`src/rtl/ulpb_node_rx.sv`:
```
// rtl/ulpb_node_rx.sv - ULPB bus-member receive front end: oversampled CLKIN/DIN message tracker
module ulpb_node_rx #(
    parameter logic [7:0] ADDRESS    = 8'hA5,
    parameter int         INT_THRESH = 6
) (
    input  logic        CLK_EXT,
    input  logic        RESETn,
    input  logic        CLKIN,
    input  logic        DIN,
    output logic [7:0]  RX_ADDR,
    output logic        RX_ADDR_VLD,
    output logic        RX_ADDR_MATCH,
    output logic [31:0] RX_DATA,
    output logic        RX_DATA_VLD,
    output logic [1:0]  RX_CTRL,
    output logic        RX_DONE,
    output logic        RX_FAIL,
    output logic        BUS_BUSY
);

    localparam int HI_W = $clog2(INT_THRESH + 1);
    localparam logic [HI_W-1:0] HI_MAX = HI_W'(INT_THRESH);

    typedef enum logic [3:0] {
        S_IDLE, S_ARB, S_PRIO, S_ADDR, S_DATA, S_INT_WAIT,
        S_SKIP0, S_SKIP1, S_CTRL0, S_CTRL1, S_END
    } state_t;

    state_t          r_state;
    state_t          w_state_next;

    logic            r_clk_m, r_clk_s, r_clk_d;
    logic            r_din_m, r_din_s, r_din_d;
    logic [HI_W-1:0] r_hi_cnt;
    logic [1:0]      r_edge_cnt;
    logic [4:0]      r_bit_cnt;
    logic [31:0]     r_shift;
    logic [7:0]      r_rx_addr;
    logic [31:0]     r_rx_data;
    logic [1:0]      r_ctrl;
    logic            r_addr_vld, r_data_vld, r_match, r_done, r_fail, r_busy;
    logic            r_fail_flag, r_word_seen, r_c0;

    logic            w_re, w_din_fall, w_int_det, w_int_window, w_bad_end;
    logic [31:0]     w_shift_word;
    logic            w_start, w_clr_cnt, w_shift, w_addr_load, w_data_load;
    logic            w_int_take, w_cap_c0, w_msg_end, w_go_idle;

    always_ff @(posedge CLK_EXT or negedge RESETn) begin
        if (!RESETn) begin
            r_clk_m <= 1'b0;
            r_clk_s <= 1'b0;
            r_clk_d <= 1'b0;
            r_din_m <= 1'b0;
            r_din_s <= 1'b0;
            r_din_d <= 1'b0;
        end else begin
            r_clk_m <= CLKIN;
            r_clk_s <= r_clk_m;
            r_clk_d <= r_clk_s;
            r_din_m <= DIN;
            r_din_s <= r_din_m;
            r_din_d <= r_din_s;
        end
    end

    assign w_re         = r_clk_s & ~r_clk_d;
    assign w_din_fall   = r_clk_s & r_din_d & ~r_din_s;
    assign w_shift_word = {r_shift[30:0], r_din_s};

    // Interrupt signature: CLKIN stretched high while DIN toggles at least three times.
    always_ff @(posedge CLK_EXT or negedge RESETn) begin
        if (!RESETn) begin
            r_hi_cnt   <= '0;
            r_edge_cnt <= 2'd0;
        end else if (!r_clk_s) begin
            r_hi_cnt   <= '0;
            r_edge_cnt <= 2'd0;
        end else begin
            if (r_hi_cnt != HI_MAX) begin
                r_hi_cnt <= r_hi_cnt + 1'b1;
            end
            if ((r_din_s != r_din_d) && (r_edge_cnt != 2'd3)) begin
                r_edge_cnt <= r_edge_cnt + 2'd1;
            end
        end
    end

    assign w_int_det    = (r_hi_cnt == HI_MAX) && (r_edge_cnt == 2'd3);
    assign w_int_window = (r_state == S_ARB) || (r_state == S_PRIO) ||
                          (r_state == S_ADDR) || (r_state == S_DATA);
    assign w_bad_end    = (r_state != S_DATA) || (r_bit_cnt != 5'd0) || !r_word_seen;

    always_ff @(posedge CLK_EXT or negedge RESETn) begin
        if (!RESETn) begin
            r_state <= S_IDLE;
        end else begin
            r_state <= w_state_next;
        end
    end

    always_comb begin
        w_state_next = r_state;
        w_start      = 1'b0;
        w_clr_cnt    = 1'b0;
        w_shift      = 1'b0;
        w_addr_load  = 1'b0;
        w_data_load  = 1'b0;
        w_int_take   = 1'b0;
        w_cap_c0     = 1'b0;
        w_msg_end    = 1'b0;
        w_go_idle    = 1'b0;
        // An interrupt overrides a coincident bit edge; that bit is dropped.
        if (w_int_window && w_int_det) begin
            w_int_take   = 1'b1;
            w_state_next = S_INT_WAIT;
        end else begin
            case (r_state)
                S_IDLE: begin
                    if (w_din_fall) begin
                        w_start      = 1'b1;
                        w_state_next = S_ARB;
                    end
                end
                S_ARB: begin
                    if (w_re) begin
                        w_state_next = S_PRIO;
                    end
                end
                S_PRIO: begin
                    if (w_re) begin
                        w_clr_cnt    = 1'b1;
                        w_state_next = S_ADDR;
                    end
                end
                S_ADDR: begin
                    if (w_re) begin
                        w_shift = 1'b1;
                        if (r_bit_cnt == 5'd7) begin
                            w_addr_load  = 1'b1;
                            w_state_next = S_DATA;
                        end
                    end
                end
                S_DATA: begin
                    if (w_re) begin
                        w_shift     = 1'b1;
                        w_data_load = (r_bit_cnt == 5'd31);
                    end
                end
                S_INT_WAIT: begin
                    if (w_re) begin
                        w_state_next = S_SKIP0;
                    end
                end
                S_SKIP0: begin
                    if (w_re) begin
                        w_state_next = S_SKIP1;
                    end
                end
                S_SKIP1: begin
                    if (w_re) begin
                        w_state_next = S_CTRL0;
                    end
                end
                S_CTRL0: begin
                    if (w_re) begin
                        w_cap_c0     = 1'b1;
                        w_state_next = S_CTRL1;
                    end
                end
                S_CTRL1: begin
                    if (w_re) begin
                        w_msg_end    = 1'b1;
                        w_state_next = S_END;
                    end
                end
                S_END: begin
                    if (r_clk_s && r_din_s) begin
                        w_go_idle    = 1'b1;
                        w_state_next = S_IDLE;
                    end
                end
                default: w_state_next = S_IDLE;
            endcase
        end
    end

    always_ff @(posedge CLK_EXT or negedge RESETn) begin
        if (!RESETn) begin
            r_bit_cnt   <= 5'd0;
            r_shift     <= 32'd0;
            r_rx_addr   <= 8'd0;
            r_rx_data   <= 32'd0;
            r_ctrl      <= 2'd0;
            r_addr_vld  <= 1'b0;
            r_data_vld  <= 1'b0;
            r_match     <= 1'b0;
            r_done      <= 1'b0;
            r_fail      <= 1'b0;
            r_busy      <= 1'b0;
            r_fail_flag <= 1'b0;
            r_word_seen <= 1'b0;
            r_c0        <= 1'b0;
        end else begin
            r_addr_vld <= w_addr_load;
            r_data_vld <= w_data_load & r_match;
            r_done     <= w_msg_end & ~r_fail_flag;
            r_fail     <= w_msg_end & r_fail_flag;
            if (w_start) begin
                r_busy      <= 1'b1;
                r_fail_flag <= 1'b0;
                r_word_seen <= 1'b0;
                r_match     <= 1'b0;
            end
            if (w_clr_cnt) begin
                r_bit_cnt <= 5'd0;
            end
            // bit_cnt wraps naturally at 32 in DATA; it restarts after the address byte.
            if (w_shift) begin
                r_shift   <= w_shift_word;
                r_bit_cnt <= w_addr_load ? 5'd0 : r_bit_cnt + 5'd1;
            end
            if (w_addr_load) begin
                r_rx_addr <= w_shift_word[7:0];
                r_match   <= (w_shift_word[7:0] == ADDRESS);
            end
            if (w_data_load) begin
                r_word_seen <= 1'b1;
                if (r_match) begin
                    r_rx_data <= w_shift_word;
                end
            end
            if (w_int_take) begin
                r_fail_flag <= r_fail_flag | w_bad_end;
            end
            if (w_cap_c0) begin
                r_c0 <= r_din_s;
            end
            if (w_msg_end) begin
                r_ctrl <= {r_c0, r_din_s};
            end
            if (w_go_idle) begin
                r_busy      <= 1'b0;
                r_fail_flag <= 1'b0;
                r_match     <= 1'b0;
            end
        end
    end

    assign RX_ADDR       = r_rx_addr;
    assign RX_ADDR_VLD   = r_addr_vld;
    assign RX_ADDR_MATCH = r_match;
    assign RX_DATA       = r_rx_data;
    assign RX_DATA_VLD   = r_data_vld;
    assign RX_CTRL       = r_ctrl;
    assign RX_DONE       = r_done;
    assign RX_FAIL       = r_fail;
    assign BUS_BUSY      = r_busy;

endmodule

```
`config.mk`:
```
export PLATFORM = ihp-sg13g2
export DESIGN_NAME = ulpb_node_rx
export DESIGN_NICKNAME = d
export VERILOG_FILES = /design/src/rtl/ulpb_node_rx.sv
export SDC_FILE = /design/constraint.sdc
export NUM_CORES = 1
export LEC_CHECK = 0
export BUFFER_PORTS_ARGS = -buffer_cell sg13g2_buf_4
export CORE_MARGIN = 35
export CORE_UTILIZATION = 40
export CTS_CLUSTER_DIAMETER = 100
export DETAILED_ROUTE_END_ITERATION = 16
export GPL_ROUTABILITY_DRIVEN = 0
export REMOVE_ABC_BUFFERS = 1
export SETUP_SLACK_MARGIN = 0.02
export SLEW_MARGIN = 20
export SYNTH_ARGS = -nofsm -noshare
export SYNTH_HDL_FRONTEND = slang
export SYNTH_SLANG_ARGS = --single-unit
```
`constraint.sdc`:
```
create_clock -name CLK_EXT -period 1.65 [get_ports CLK_EXT]
set_input_delay 0.33 -clock CLK_EXT [delete_from_list [all_inputs] [get_ports CLK_EXT]]
set_output_delay 0.33 -clock CLK_EXT [all_outputs]
set_load 0.02 [all_outputs]
```
# Word level (Yosys, flattened, before mapping)
# Cells that the tools add are included.
[totals]
reg_bits = 102
inputBits = 4
out_inout_bits = 48
word_cells = 140
[classes]
add_sub_neg = 3
eq_ne = 33
muxes = 51
bitwise = 10
reduce_logical = 20
[ops]
columns = ["operator", "count"]
rows = [
  ["two-way mux 4 bit", 12],
  ["one-hot mux 4 bit (11 select lines)", 1],
  ["two-way mux 1 bit", 31],
  ["inequality test 3 bit, second input constant", 8],
  ["== test 4 x 3 -> 1 bit, second input constant", 4],
  ["two-way mux 5 bit", 3],
  ["== test 4 bit, second input constant", 3],
  ["AND reduction 12 bit", 1],
  ["inequality test 3 x 2 -> 1 bit, second input constant", 3],
  ["== test 4 x 2 -> 1 bit, second input constant", 2],
  ["== test 8 bit, second input constant", 1],
  ["bitwise AND 1 bit", 6],
  ["two-way mux 3 bit", 2],
  ["inequality test 2 x 1 -> 1 bit, second input constant", 3],
  ["nonzero test 2 bit", 3],
  ["nonzero test 3 bit", 2],
  ["adder 5 x 1 -> 5 bit, second input constant", 1],
  ["== test 5 x 3 -> 1 bit, second input constant", 1],
  ["== test 5 bit, second input constant", 1],
  ["logical OR 1 bit", 5],
  ["nonzero test 5 bit", 1],
  ["== test 4 x 1 -> 1 bit, second input constant", 1],
  ["logical AND 1 bit", 4],
  ["logical NOT 4 bit", 1],
  ["14 further kinds", 17],
]

# Logic depth before layout (Yosys ltp)
# Gate-level depths: netlist of run 1.
[logic_depth]
word_depth = 9
ltp_mapped = 8

# Worst setup path after synthesis of run 1
# OpenSTA, ideal clock, no wires.
[synth_timing]
path_kind = "flip-flop to flip-flop"
startpoint = "register r_state[0]"
endpoint = "register r_rx_data[10], in the netlist RX_DATA[10]"
setup_time_ns = 0.122
arrival_ns = 1.105
required_ns = 1.528
path_slack_ns = 0.423
stages_incl_launch_ff = 9
n_path_buf = 3
period_less_slack_ns = 1.227
cell_sequence = "dfrbpq_1 -> buf_16 -> nor2_2 -> nand3_1 -> nor4_2 -> and3_1 -> buf_8 -> buf_16 -> mux2_1"
[synth_via]
elab_chain_cells = 7
word_cells_on_any_way = 11
classes_between = "eq/ne (4); mux (2); reduce/logical (5)"
[synth_lines]
columns = ["element", "line", "source"]
rows = [
  ["start, declared", "29", "state_t r_state;"],
  ["start signal, assigned", "98", "r_state <= w_state_next;"],
  ["== test 4 x 1 -> 1 bit or == test 4 x 2 -> 1 bit (tied branches)", "90", "assign w_int_window = (r_state == S_ARB) || (r_state == S_PRIO) ||"],
  ["logical OR 1 bit (2 in a row)", "90", ""],
  ["logical OR 1 bit", "91", "(r_state == S_ADDR) || (r_state == S_DATA);"],
  ["logical AND 1 bit", "114", "if (w_int_window && w_int_det) begin"],
  ["two-way mux 1 bit *", "114", ""],
  ["AND reduction 2 bit (no line) *", "--", ""],
  ["end signal, assigned", "231", "r_rx_data <= w_shift_word;"],
  ["end, declared", "39", "logic [31:0] r_rx_data;"],
]
# Every way passes the cells marked *; elsewhere a longest branch is shown, timed or not.
# A chain may end at the register's enable or synchronous reset.

# Worst setup path after layout of run 1
[layout_timing]
startpoint = "register r_state[2]"
endpoint = "register r_state[1]"
[layout_via]
elab_chain_cells = 7
word_cells_on_any_way = 30
classes_between = "eq/ne (22); mux (2); reduce/logical (6)"
[layout_lines]
columns = ["element", "line"]
rows = [
  ["== test 4 x 1 -> 1 bit or == test 4 x 2 -> 1 bit (tied branches)", "90, 118"],
  ["logical OR 1 bit (2 in a row)", "90"],
  ["logical OR 1 bit", "91"],
  ["logical AND 1 bit", "114"],
  ["inequality test 3 bit (no line) (tied with other cells)", "--"],
  ["AND reduction 12 bit (no line)", "--"],
]
# Parallel ways exist; a longest one is shown, timed or not.

==> summary.md, run 1 <==
| Metric | Value |
|---|---|
| Slew at the pin with the worst max-slew slack | 0.405 ns |
| Worst-path clk slew | 0.03 ns |
| Final core occ | 49.4% |
| Fraction of layout cells with a size suffix above 1 | 20.3% |
| Max-fanout violation count | 1 |
| Clock share of power | 33.0% |
| RSZ-0062 raised after global routing | no |
| Grt total ovfl | 0 |
| Tapcells | 0 |
| Antenna diodes | 0 |
| Metal4 wire length | 277 microns |
| Detail Placement HPWL | 9750 microns |
| YS warnings | 1 |
| Leading post-synthesis cells by cell area | dfrbpq_1, mux2_1, buf_16 |
| Syn_area_per_cell | 25.3 sq um |
| Synth Register Bits | 102 |
| IO Port Bufs | 51 |
| Core area | 0.0190 sq mm |
| Routed vias | 2661 |
| Metal2 Wirelength | 6910 microns |
| Largest net degree at the start of global routing | 17 |
| Synth top cells by count | dfrbpq_1, mux2_1, o21ai_1, nand2_1, inv_1 |
| Clk Latency, worst-skew pair | 0.30 ns |
| Switch share | 19.1% |
| Final hold vios | 0 |
| Initial DRC count | 95 |
| Area leader, netlist | dfrbpq_1 |
| CP Launch Type | register |
| Netlist cell types | 34 |
| Seq/Total Area, Yosys | 63.6% |
| Final ANT Viol Nets | 0 |
| Fin Setup TNS | 0 ns |
| Cell internal pwr | 5.39 mW |
| Worst slew margin | 83.8% |
| Routed length per instance | 31.3 microns |
| Layout Nets | 410 |
| Area grow syn2layout | 19.4% |
| Routed WL | 12900 microns |
| Die Area | 0.0442 sq mm |
| I/O Pins | 52 |
| Setup Viol. Count Final | 0 |
| Initial antenna violation count | 0 |
| Final Cycle Share | 91.0% |
| Status | complete, but fails checks |
| WL Metal3 | 5750 microns |
| Crit-path max FO | 7 |
| Root Driver | buf_8 |
| Post-CTS Setup Inserts | 0 |
| Routed vias/inst | 6.43 |
| DRT Pass-1 Iters | 5 |
| Fin crit period | 1.50 ns |
| CP endpoint kind | register |
| Top cell type's share of synthesized area | 63.6% |
| Synthesized area | 0.00786 sq mm |
| Power per cell area | 710 mW/mm^2 |
| CTS Buf Count | 17 |
| Cts hold-fix bufs | 0 |
| Clock Path Buffers | 2 |
| CTS tree | done |
| Fillers | 1004 |
| Sink Count | 102 |
| Max Fclk | 666 MHz |
| H-Tree Depth | 4 |
| Setup CP Type | reg -> reg |
| Chip Width | 210 microns |
| Final std cells w/o fill | 414 |
| Top-count cell post-synth | dfrbpq_1 |
| Leakage | 678 nW |
| Vias in the first global route | 2899 |
| Die Span Y | 210 microns |
| Comb pwr share | 11.0% |
| Max VDD drop | 0.00600 V |
| Critical Path AT | 1.66 ns |
| NetSw | 1.27 mW |
| First-pass GRT wire length | 20000 microns |
| Failing checks | fanout limit |
| Row cnt | 36 |
| Layout Skew | 0.0133 ns |
| # DRC | 0 |
| GRT Total Usage | 4.00% |
| Pins Over Slew Limit | 0 |
| Worst Hold Class | in -> reg |
| Initial Util | 41.4% |
| Cell Count Post-Placement | 387 |
| Sequential share of power | 56.1% |
| Dominant synthesized flop cell | dfrbpq_1 |
| Max cap viols | 0 |
| Cells after Synth | 311 |
| WP data required | 1.80 ns |
path summary, 6_finish.rpt:
| check | slack [ns] | end | cells past startpoint | from |
|---|---|---|---|---|
| max reg2reg | 0.15 | r_state[1]$_DFFE_PN0P_ | 6 | r_state[2]$_DFFE_PN0P_ |
| min in group asynchronous | 0.23 | r_shift[11]$_DFFE_PN0P_ | 1 | RESETn |
| max in group asynchronous | 0.89 | RX_DATA[19]$_DFFE_PN0P_ | 3 | RESETn |
| min | 0.12 | r_clk_m$_DFF_PN0_ | 1 | CLKIN |
| max | 0.15 | r_state[1]$_DFFE_PN0P_ | 6 | r_state[2]$_DFFE_PN0P_ |
| min reg2reg | 0.19 | r_clk_s$_DFF_PN0_ | 0 | r_clk_m$_DFF_PN0_ |
power groups by stage:
stage                     Combinational [mW]  Clock, mW  Sequential, mW
final                                  0.730       2.19            3.73
after global routing                   0.798       2.32            3.76
after CTS                              0.724       2.24            3.74
after detailed placement               0.718          0            3.77
after global placement                 0.703          0            3.76
after floorplan                        0.502          0            3.75
critical path: stages, from the launching register on:
cell,delay (ns)
dfrbpq_1,0.27
buf_1,0.16
nor2_1,0.13
and2_1,0.12
a221oi_1,0.37
a21o_1,0.20
nand4_1,0.11
metrics by stage:
step                cell area (sq um)  power [mW]  hold slack, ns  setup slack [ns]
floorplan                        7540        4.25           0.184            -0.550
global placement                 8580        4.46           0.185             0.148
detailed placement               8580        4.49           0.184             0.121
CTS                              9380        6.70           0.108             0.113
global route                     9380        6.87           0.111            0.0629
finish                           9380        6.66           0.125             0.148
area by class of cell:
| class | count | area, sq um | area share (%) |
|---|---|---|---|
| flip-flops and latches | 102 | 5000 | 53.3 |
| multi-input cells | 187 | 2490 | 26.5 |
| repair buffers | 89 | 1040 | 11.1 |
| clock buffers | 17 | 749 | 7.99 |
| clock inverters | 10 | 54.4 | 0.580 |
| inverters | 9 | 49.0 | 0.522 |
per-layer routing:
metal / global-route usage [%] / vias up / part of all wire (%)
Metal1: - / 1388 / -
Metal2: 10.1 / 1211 / 53
Metal3: 6.30 / 62 / 44
Metal4: 0.00970 / 0 / 2.1
Metal5: 0 / - / 0
sequential cells by signal, indices dropped and copies added (netlist names), 2 cells and up:
signal / count
RX_DATA: 32
r_shift: 31
RX_ADDR: 8
r_bit_cnt: 5
r_state: 4
r_hi_cnt: 3
RX_CTRL: 2
r_edge_cnt: 2
placed cells by master (no fill, tap or decap), drive strengths merged, types with 3 or more instances in the layout:
cell type,Yosys,routed
nand3,8,8
nor4,5,5
a221oi,3,3
a22oi,3,3
nand3b,3,3
and2,8,8
nor2,10,10
nor2b,7,7
nand2,13,13
or2,3,3
and3,3,3
nand4,8,8
inv,9,19
dfrbpq,102,102
nor3,4,4
xnor2,3,3
mux2,74,74
a21oi,7,7
buf,13,106
o21ai,15,15
nand2b,3,3
what timing repair did:
item	in CTS	in global routing
endpoints found under the setup margin	0	15
hold endpoints to repair	0	0
resized for setup	0	1
logic make-up (layout without fill, tap and decap cells):
family	after synthesis	in the layout	synth area share [%]
multiplexers	74	74	17.1
XOR/XNOR	5	5	0.923
AO/OA/AOI/OAI	30	30	3.83
AND/OR/NAND/NOR	78	78	9.83
buffers and inverters	22	125	4.76
flip-flops	102	102	63.6
(Power assumes the default switching activity.)
==> run 2, diff against run 1 <==
SETUP_SLACK_MARGIN = 0.3   (was 0.02)
==> run 2 against run 1 <==
Against the previous run:
- the run still ends with fanout limit unresolved
- routed wire length up 3.9%
- via count rose by 3.9%
- hold slack hardly changed
- design area grew 3.2%
- fmax rose by 16%
- critical endpoint is now RX_DATA[22]$_DFFE_PN0P_
==> summary.md, run 2 (same netlist as run 1, synthesis figures left out) <==
| Metric | Value |
|---|---|
| H-Tree Depth | 4 (unchanged) |
| Layout Nets | 436 (+6.3%) |
| WL Metal3 | 5830 microns (+1.3%) |
| Routed vias | 2765 (+3.9%) |
| Worst Hold Class | in -> reg |
| Switch share | 19.4% (+0.33 points) |
| Clock Path Buffers | 2 (unchanged) |
| Metal2 Wirelength | 7260 microns (+4.9%) |
| Final core occ | 51.0% (+1.6 points) |
| Reg area | 0.00501 sq mm (+0.22%) |
| Initial DRC count | 100 (+5.3%) |
| Antenna diodes | 0 (unchanged) |
| Setup CP Type | reg -> reg |
| RSZ-0062 raised after global routing | yes |
| WP data required | 1.84 ns (+0.04 ns) |
| CTS tree | done |
| Final std cells w/o fill | 440 (+6.3%) |
| Area grow syn2layout | 23.2% |
| Slew at the pin with the worst max-slew slack | 0.247 ns (-0.159 ns) |
| Max cap viols | 0 (unchanged) |
| Pwr Total | 6.79 mW (+1.9%) |
| Sequential share of power | 55.2% (-0.9 points) |
| Crit-path max FO | 7 (unchanged) |
| Final ANT Viol Nets | 0 (unchanged) |
| Pins Over Slew Limit | 0 (unchanged) |
| Vias in the first global route | 2910 (+0.38%) |
| Most frequent cells in the layout | dfrbpq_1, mux2_1, buf_4 |
| Cell internal pwr | 5.47 mW (+1.5%) |
| Max-fanout violation count | 1 (unchanged) |
| I/O Pins | 52 (unchanged) |
| Sink Count | 102 (unchanged) |
| Minimum hold slack | 0.125 ns (+0.000298 ns) |
| Die Area | 0.0442 sq mm (unchanged) |
| Cts hold-fix bufs | 0 (unchanged) |
| Clk Latency, worst-skew pair | 0.30 ns (about the same) |
| IO Port Bufs | 51 (unchanged) |
| Routed vias/inst | 6.28 (-2.2%) |
| Max reg flops | 32 (unchanged) |
| Fraction of layout cells with a size suffix above 1 | 22.7% (+2.4 points) |
| Worst-path clk slew | 0.03 ns (about the same) |
| Area of the multi-input gates | 0.00250 sq mm (+0.36%) |
| Cell Count Post-Placement | 387 (unchanged) |
| Core area | 0.0190 sq mm (unchanged) |
| Root Driver | buf_8 |
| Initial antenna violation count | 0 (unchanged) |
| Tapcells | 0 (unchanged) |
| Clock share of power | 32.4% (-0.6 points) |
| Detail Placement HPWL | 9750 microns (unchanged) |
| Routed length per instance | 30.6 microns (-2.2%) |
| Die Span Y | 210 microns (unchanged) |
| Chip Width | 210 microns (unchanged) |
| Worst slew margin | 90.2% (+6.3 points) |
| Setup Viol. Count Final | 0 (unchanged) |
| Routed WL | 13500 microns (+3.9%) |
| Failing checks | fanout limit |
| GRT Total Usage | 4.10% (+0.095 points) |
| Final hold vios | 0 (unchanged) |
| CTS Buf Count | 17 (unchanged) |
| Layout Skew | 0.0134 ns (+0.000178 ns) |
| DRT Pass-1 Iters | 4 (-1) |
| Initial Util | 41.4% (unchanged) |
| Status | complete, but fails checks |
| NetSw | 1.32 mW (+3.7%) |
| Critical Path AT | 1.48 ns (-0.18 ns) |
| First-pass GRT wire length | 20500 microns (+2.2%) |
| Fin crit period | 1.30 ns (-0.206 ns) |
| Max Fclk | 772 MHz (+16%) |
| Commonest non-fill, non-tap cell in the layout | dfrbpq_1 |
| Leakage | 665 nW (-1.9%) |
| Fillers | 991 (-1.3%) |
| CP endpoint kind | register |
| Max VDD drop | 0.00736 V (+23%) |
| Largest net degree at the start of global routing | 17 (unchanged) |
| Row cnt | 36 (unchanged) |
| CP Launch Type | register |
| Final Cycle Share | 78.5% (-12 points) |
| Power per cell area | 700 mW/mm^2 (-1.3%) |
| Grt total ovfl | 0 (unchanged) |
| Comb pwr share | 12.4% (+1.4 points) |
| # DRC | 0 (unchanged) |
| Metal4 wire length | 371 microns (+34%) |
-- run 2: cell count changes in the layout (fill, tap and decap cells not counted), moves of 2 or more --
| cell | change |
|---|---|
| buf_4 | +2 |
| dfrbpq_2 | +6 |
| buf_8 | +5 |
| dfrbpq_1 | -6 |
| buf_1 | +19 |
-- run 2: worst max-delay path, stage by stage (launching register included) --
cell and delay, ns:
dfrbpq_2 0.21, nand2_2 0.07, nor2_2 0.11, nand2_2 0.09, nor4_2 0.16, and3_2 0.18
buf_8 0.10, buf_1 0.11, mux2_1 0.16
-- run 2: worst paths after layout --
kind,cells after the start,start,slack (ns),endpoint
worst max register to register,8,r_bit_cnt[1]$_DFFE_PN0P_,0.35,RX_DATA[22]$_DFFE_PN0P_
max in group asynchronous,3,RESETn,0.88,RX_DATA[19]$_DFFE_PN0P_
worst min-delay path,1,CLKIN,0.13,r_clk_m$_DFF_PN0_
worst min register to register,0,r_clk_m$_DFF_PN0_,0.19,r_clk_s$_DFF_PN0_
min in group asynchronous,1,RESETn,0.24,r_shift[11]$_DFFE_PN0P_
worst max-delay path,8,r_bit_cnt[1]$_DFFE_PN0P_,0.35,RX_DATA[22]$_DFFE_PN0P_
-- run 2: repair_timing --
| item | CTS | global route |
|---|---|---|
| gates resized for setup | 14 | 6 |
| setup buffers | 7 | 19 |
| pin swaps | 5 | 9 |
| endpoints found under the setup margin | 69 | 73 |
| cloned | 0 | 0 |
-- run 2: final cells by class --
cell class | instances | area share [%]
flip-flops and latches | 102 | 51.7
multi-input cells | 187 | 25.8
inverters | 9 | 0.506
clock buffers | 17 | 7.74
repair buffers | 115 | 13.7
clock inverters | 10 | 0.562
-- run 2: per-layer routing --
metal	part of all wire (%)	up-vias	GRT usage, %
Metal2	54	1263	10.4
Metal3	43	63	6.34
Metal5	0	-	0
Metal1	-	1439	-
Metal4	2.8	0	0.0582
-- run 2: power by group through the flow --
stage	Combinational (mW)	Clock, mW	Sequential (mW)
finish	0.839	2.20	3.75
global route	0.916	2.32	3.77
CTS	0.772	2.24	3.74
detailed placement	0.718	0	3.77
global placement	0.703	0	3.76
floorplan	0.502	0	3.75
-- run 2: metrics by stage --
stage / area (sq um) / setup WS, ns / TNS [ns]
3_5_place_dp: 8580 / 0.121 / 0
4_1_cts: 9520 / 0.291 / 0
2_1_floorplan: 7540 / -0.550 / -17.47
6_report: 9690 / 0.354 / 0
3_3_place_gp: 8580 / 0.148 / 0
5_1_grt: 9690 / 0.236 / 0
==> run 3, diff against run 2 <==
ABC_AREA = 1   (was default)
clock period = 1.1 ns   (was 1.65 ns; I/O delays follow)
==> run 3 against run 2 <==
Against the previous run:
- the flow finishes with violations (fanout limit, setup timing)
- clock skew shrank 0.0092 ns
- critical endpoint is now r_state[3]$_DFFE_PN0P_
- sequential cell count is the same
- largest power group unchanged
- critical path type unchanged
- utilization rose by 14 points
- highest routed layer is now Metal5
- area after synthesis up 2.7%
- hold slack better by 0.032 ns
- fmax up 1.3%
- clock-buffer cell count stayed put
- combinational power grew to 3.1 times the previous value
==> summary.md, run 3 <==
| Metric | Value |
|---|---|
| Post-route cell area | 0.0125 sq mm (+29%) |
| Syn_area_per_cell | 17.5 sq um (-31%) |
| Setup WS post-layout | -0.179 ns (-0.533 ns) |
| Max-fanout violation count | 1 (unchanged) |
| Pins Over Slew Limit | 0 (unchanged) |
| Detail Placement HPWL | 11600 microns (+19%) |
| Reg area | 0.00509 sq mm (+1.6%) |
| Routed vias/inst | 5.63 (-10%) |
| Grt Metal3 use | 7.11% (+0.77 points) |
| Clock Path Buffers | 2 (unchanged) |
| Top cell type's share of synthesized area | 61.9% (-1.7 points) |
| Chip Width | 212 microns (+0.89%) |
| Synth Register Bits | 102 (unchanged) |
| RSZ-0062 raised after global routing | yes |
| Routed vias | 3936 (+42%) |
| Commonest non-fill, non-tap cell in the layout | buf_1 |
| Seq/Total Area, Yosys | 61.9% (-1.7 points) |
| I/O Pins | 52 (unchanged) |
| CTS Buf Count | 17 (unchanged) |
| Crit. Startpoint | r_state[1]$_DFFE_PN0P_ |
| Reg-to-Reg End | r_state[3]$_DFFE_PN0P_ |
| Initial DRC count | 166 (+66%) |
| Final hold vios | 0 (unchanged) |
| Area of the multi-input gates | 0.00278 sq mm (+11%) |
| Clk Latency, worst-skew pair | 0.29 ns (about the same) |
| GRT Total Usage | 4.73% (+0.63 points) |
| Initial Util | 41.9% (+0.54 points) |
| Grt total ovfl | 0 (unchanged) |
| Critical Path AT | 1.45 ns (-0.03 ns) |
| Crit path capture | r_state[3]$_DFFE_PN0P_ |
| Post-place setup slack | -0.145 ns (-0.266 ns) |
| Most frequent cells in the layout | buf_1, nand2_1, buf_8 |
| R2R depth | 14 (+6) |
| GR Util Metal2 | 12.4% (+1.9 points) |
| Placement Cell Area | 0.00947 sq mm (+10%) |
| Initial antenna violation count | 0 (unchanged) |
| Routed WL | 17800 microns (+32%) |
| Reg-to-reg startpoint | r_state[1]$_DFFE_PN0P_ |
| Fin crit period | 1.28 ns (-0.0170 ns) |
| Sink Count | 102 (unchanged) |
| Dominant synthesized flop cell | dfrbpq_1 |
| Fillers | 842 (-15%) |
| H-Tree Depth | 4 (unchanged) |
| Largest net degree at the start of global routing | 17 (unchanged) |
| Leakage | 574 nW (-14%) |
| Final Cycle Share | 116% (+38 points) |
| Top-count cell post-synth | nand2_1 |
| Most used routing layer | Metal2 |
| Fin Setup TNS | -7.90 ns (-7.90 ns) |
| CTS tree | done |
| Die Span Y | 212 microns (+0.89%) |
| R2r setup slk | -0.18 ns (-0.53 ns) |
| Leading post-synthesis cells by cell area | dfrbpq_1, nand2_1, nand3_1 |
| Status | complete, but fails checks |
| Synth top cells by count | nand2_1, dfrbpq_1, nand3_1, o21ai_1, inv_1 |
| Fraction of layout cells with a size suffix above 1 | 38.9% (+16 points) |
| Max reg flops | 32 (unchanged) |
| Failing checks | fanout limit, setup timing |
| Setup CP Type | reg -> reg |
| Worst Hold Class | in -> async |
| Die Area | 0.0450 sq mm (+1.8%) |
| GRT Metal4 Usage | 0% (-0.058 points) |
| Tapcells | 0 (unchanged) |
| Core area | 0.0193 sq mm (+1.4%) |
| Routed length per instance | 25.5 microns (-17%) |
| First-pass GRT wire length | 25100 microns (+22%) |
| CP Launch Type | register |
| IO Port Bufs | 51 (unchanged) |
| Layout Skew | 0.00427 ns (-0.00916 ns) |
| Max VDD drop | 0.0215 V (+190%) |
| Vias in the first global route | 3889 (+34%) |
| Area leader, netlist | dfrbpq_1 |
| Final ANT Viol Nets | 0 (unchanged) |
| Max cap viols | 0 (unchanged) |
| WP data required | 1.27 ns (-0.57 ns) |
| Minimum hold slack | 0.157 ns (+0.0320 ns) |
| Row cnt | 36 (unchanged) |
| Synthesized area | 0.00807 sq mm (+2.7%) |
| Max Fclk | 782 MHz (+1.3%) |
| Cells after Synth | 460 (+48%) |
| Crit-path max FO | 4 (-3) |
| Worst-path clk slew | 0.03 ns (about the same) |
| Power per cell area | 983 mW/mm^2 (+40%) |
| Antenna diodes | 0 (unchanged) |
| # DRC | 0 (unchanged) |
| Root Driver | buf_8 |
| CP endpoint kind | register |
| Worst slew margin | 90.4% (+0.25 points) |
| Layout Nets | 695 (+59%) |
| Area grow syn2layout | 54.4% |
| Slew at the pin with the worst max-slew slack | 0.241 ns (-0.00617 ns) |
| YS warnings | 1 (unchanged) |
| Setup Viol. Count Final | 86 (+86) |
| Netlist cell types | 27 (-21%) |
| DRT Pass-1 Iters | 4 (unchanged) |
| Final core occ | 64.7% (+14 points) |
[run 3: logic make-up (layout without fill, tap and decap cells)]
family | count (synthesis) | in the layout | synth area share [%]
and+or+nand+nor | 227 | 227 | 22.8
DFF | 102 | 102 | 61.9
AOI/OAI and AO/OA | 64 | 64 | 7.28
buffers and inverters | 61 | 300 | 6.90
xor gates and xnor gates | 5 | 5 | 0.899
muxes | 1 | 1 | 0.225
[run 3: final cells by class]
type / instances / share of cell area [%]
Sequential cell: 102 / 40.8
Multi-Input combinational cell: 297 / 22.3
Timing Repair Buffer: 233 / 28.5
Clock inverter: 10 / 0.437
Clock buffer: 17 / 6.01
Inverter: 40 / 1.89
[run 3: worst min path at each step]
stage | end | slack (ns) | cells after the start
global route | RX_DATA[19]$_DFFE_PN0P_ | 0.14 | 1
global placement | r_din_s$_DFF_PN0_ | 0.18 | 0
floorplan | r_clk_s$_DFF_PN0_ | 0.18 | 0
finish | RX_DATA[19]$_DFFE_PN0P_ | 0.16 | 1
CTS | r_clk_m$_DFF_PN0_ | 0.0006 | 1
detailed placement | r_clk_s$_DFF_PN0_ | 0.18 | 0
[run 3: what timing repair did]
action,CTS,global route
hold buffers,1,1
setup buffers,44,32
endpoints found under the hold margin,1,1
gates resized for setup,173,68
pin swaps,42,25
cloned,0,0
setup endpoints to repair,139,139
[run 3: layer usage]
metal | share of wire, % | wire length, microns
Metal5 | 0.017 | 3
Metal4 | 2.9 | 512
Metal3 | 39 | 6850
Metal2 | 59 | 10400
[run 3: worst max-delay path: stages (launching register included)]
cell and delay [ns]:
dfrbpq_2 0.21, nor2_2 0.05, buf_2 0.09, buf_2 0.08, buf_8 0.07, buf_16 0.07, nor2_2 0.06, nand2_1 0.05
nand2_1 0.05, nand2_1 0.09, nand2_2 0.05, nand2_2 0.08, buf_2 0.10, nand3_1 0.05, nand2_1 0.06
[run 3: power by group]
part,internal [mW],switching (mW)
Sequential,6.01,0.372
Clock,2.20,1.10
Combinational,1.34,1.22
[run 3: stage by stage]
stage | instances | total power [mW]
after global placement | 594 | 7.77
after CTS | 666 | 11.7
after global routing | 699 | 12.7
final | 699 | 12.2
after detailed placement | 594 | 7.82
after floorplan | 439 | 7.16
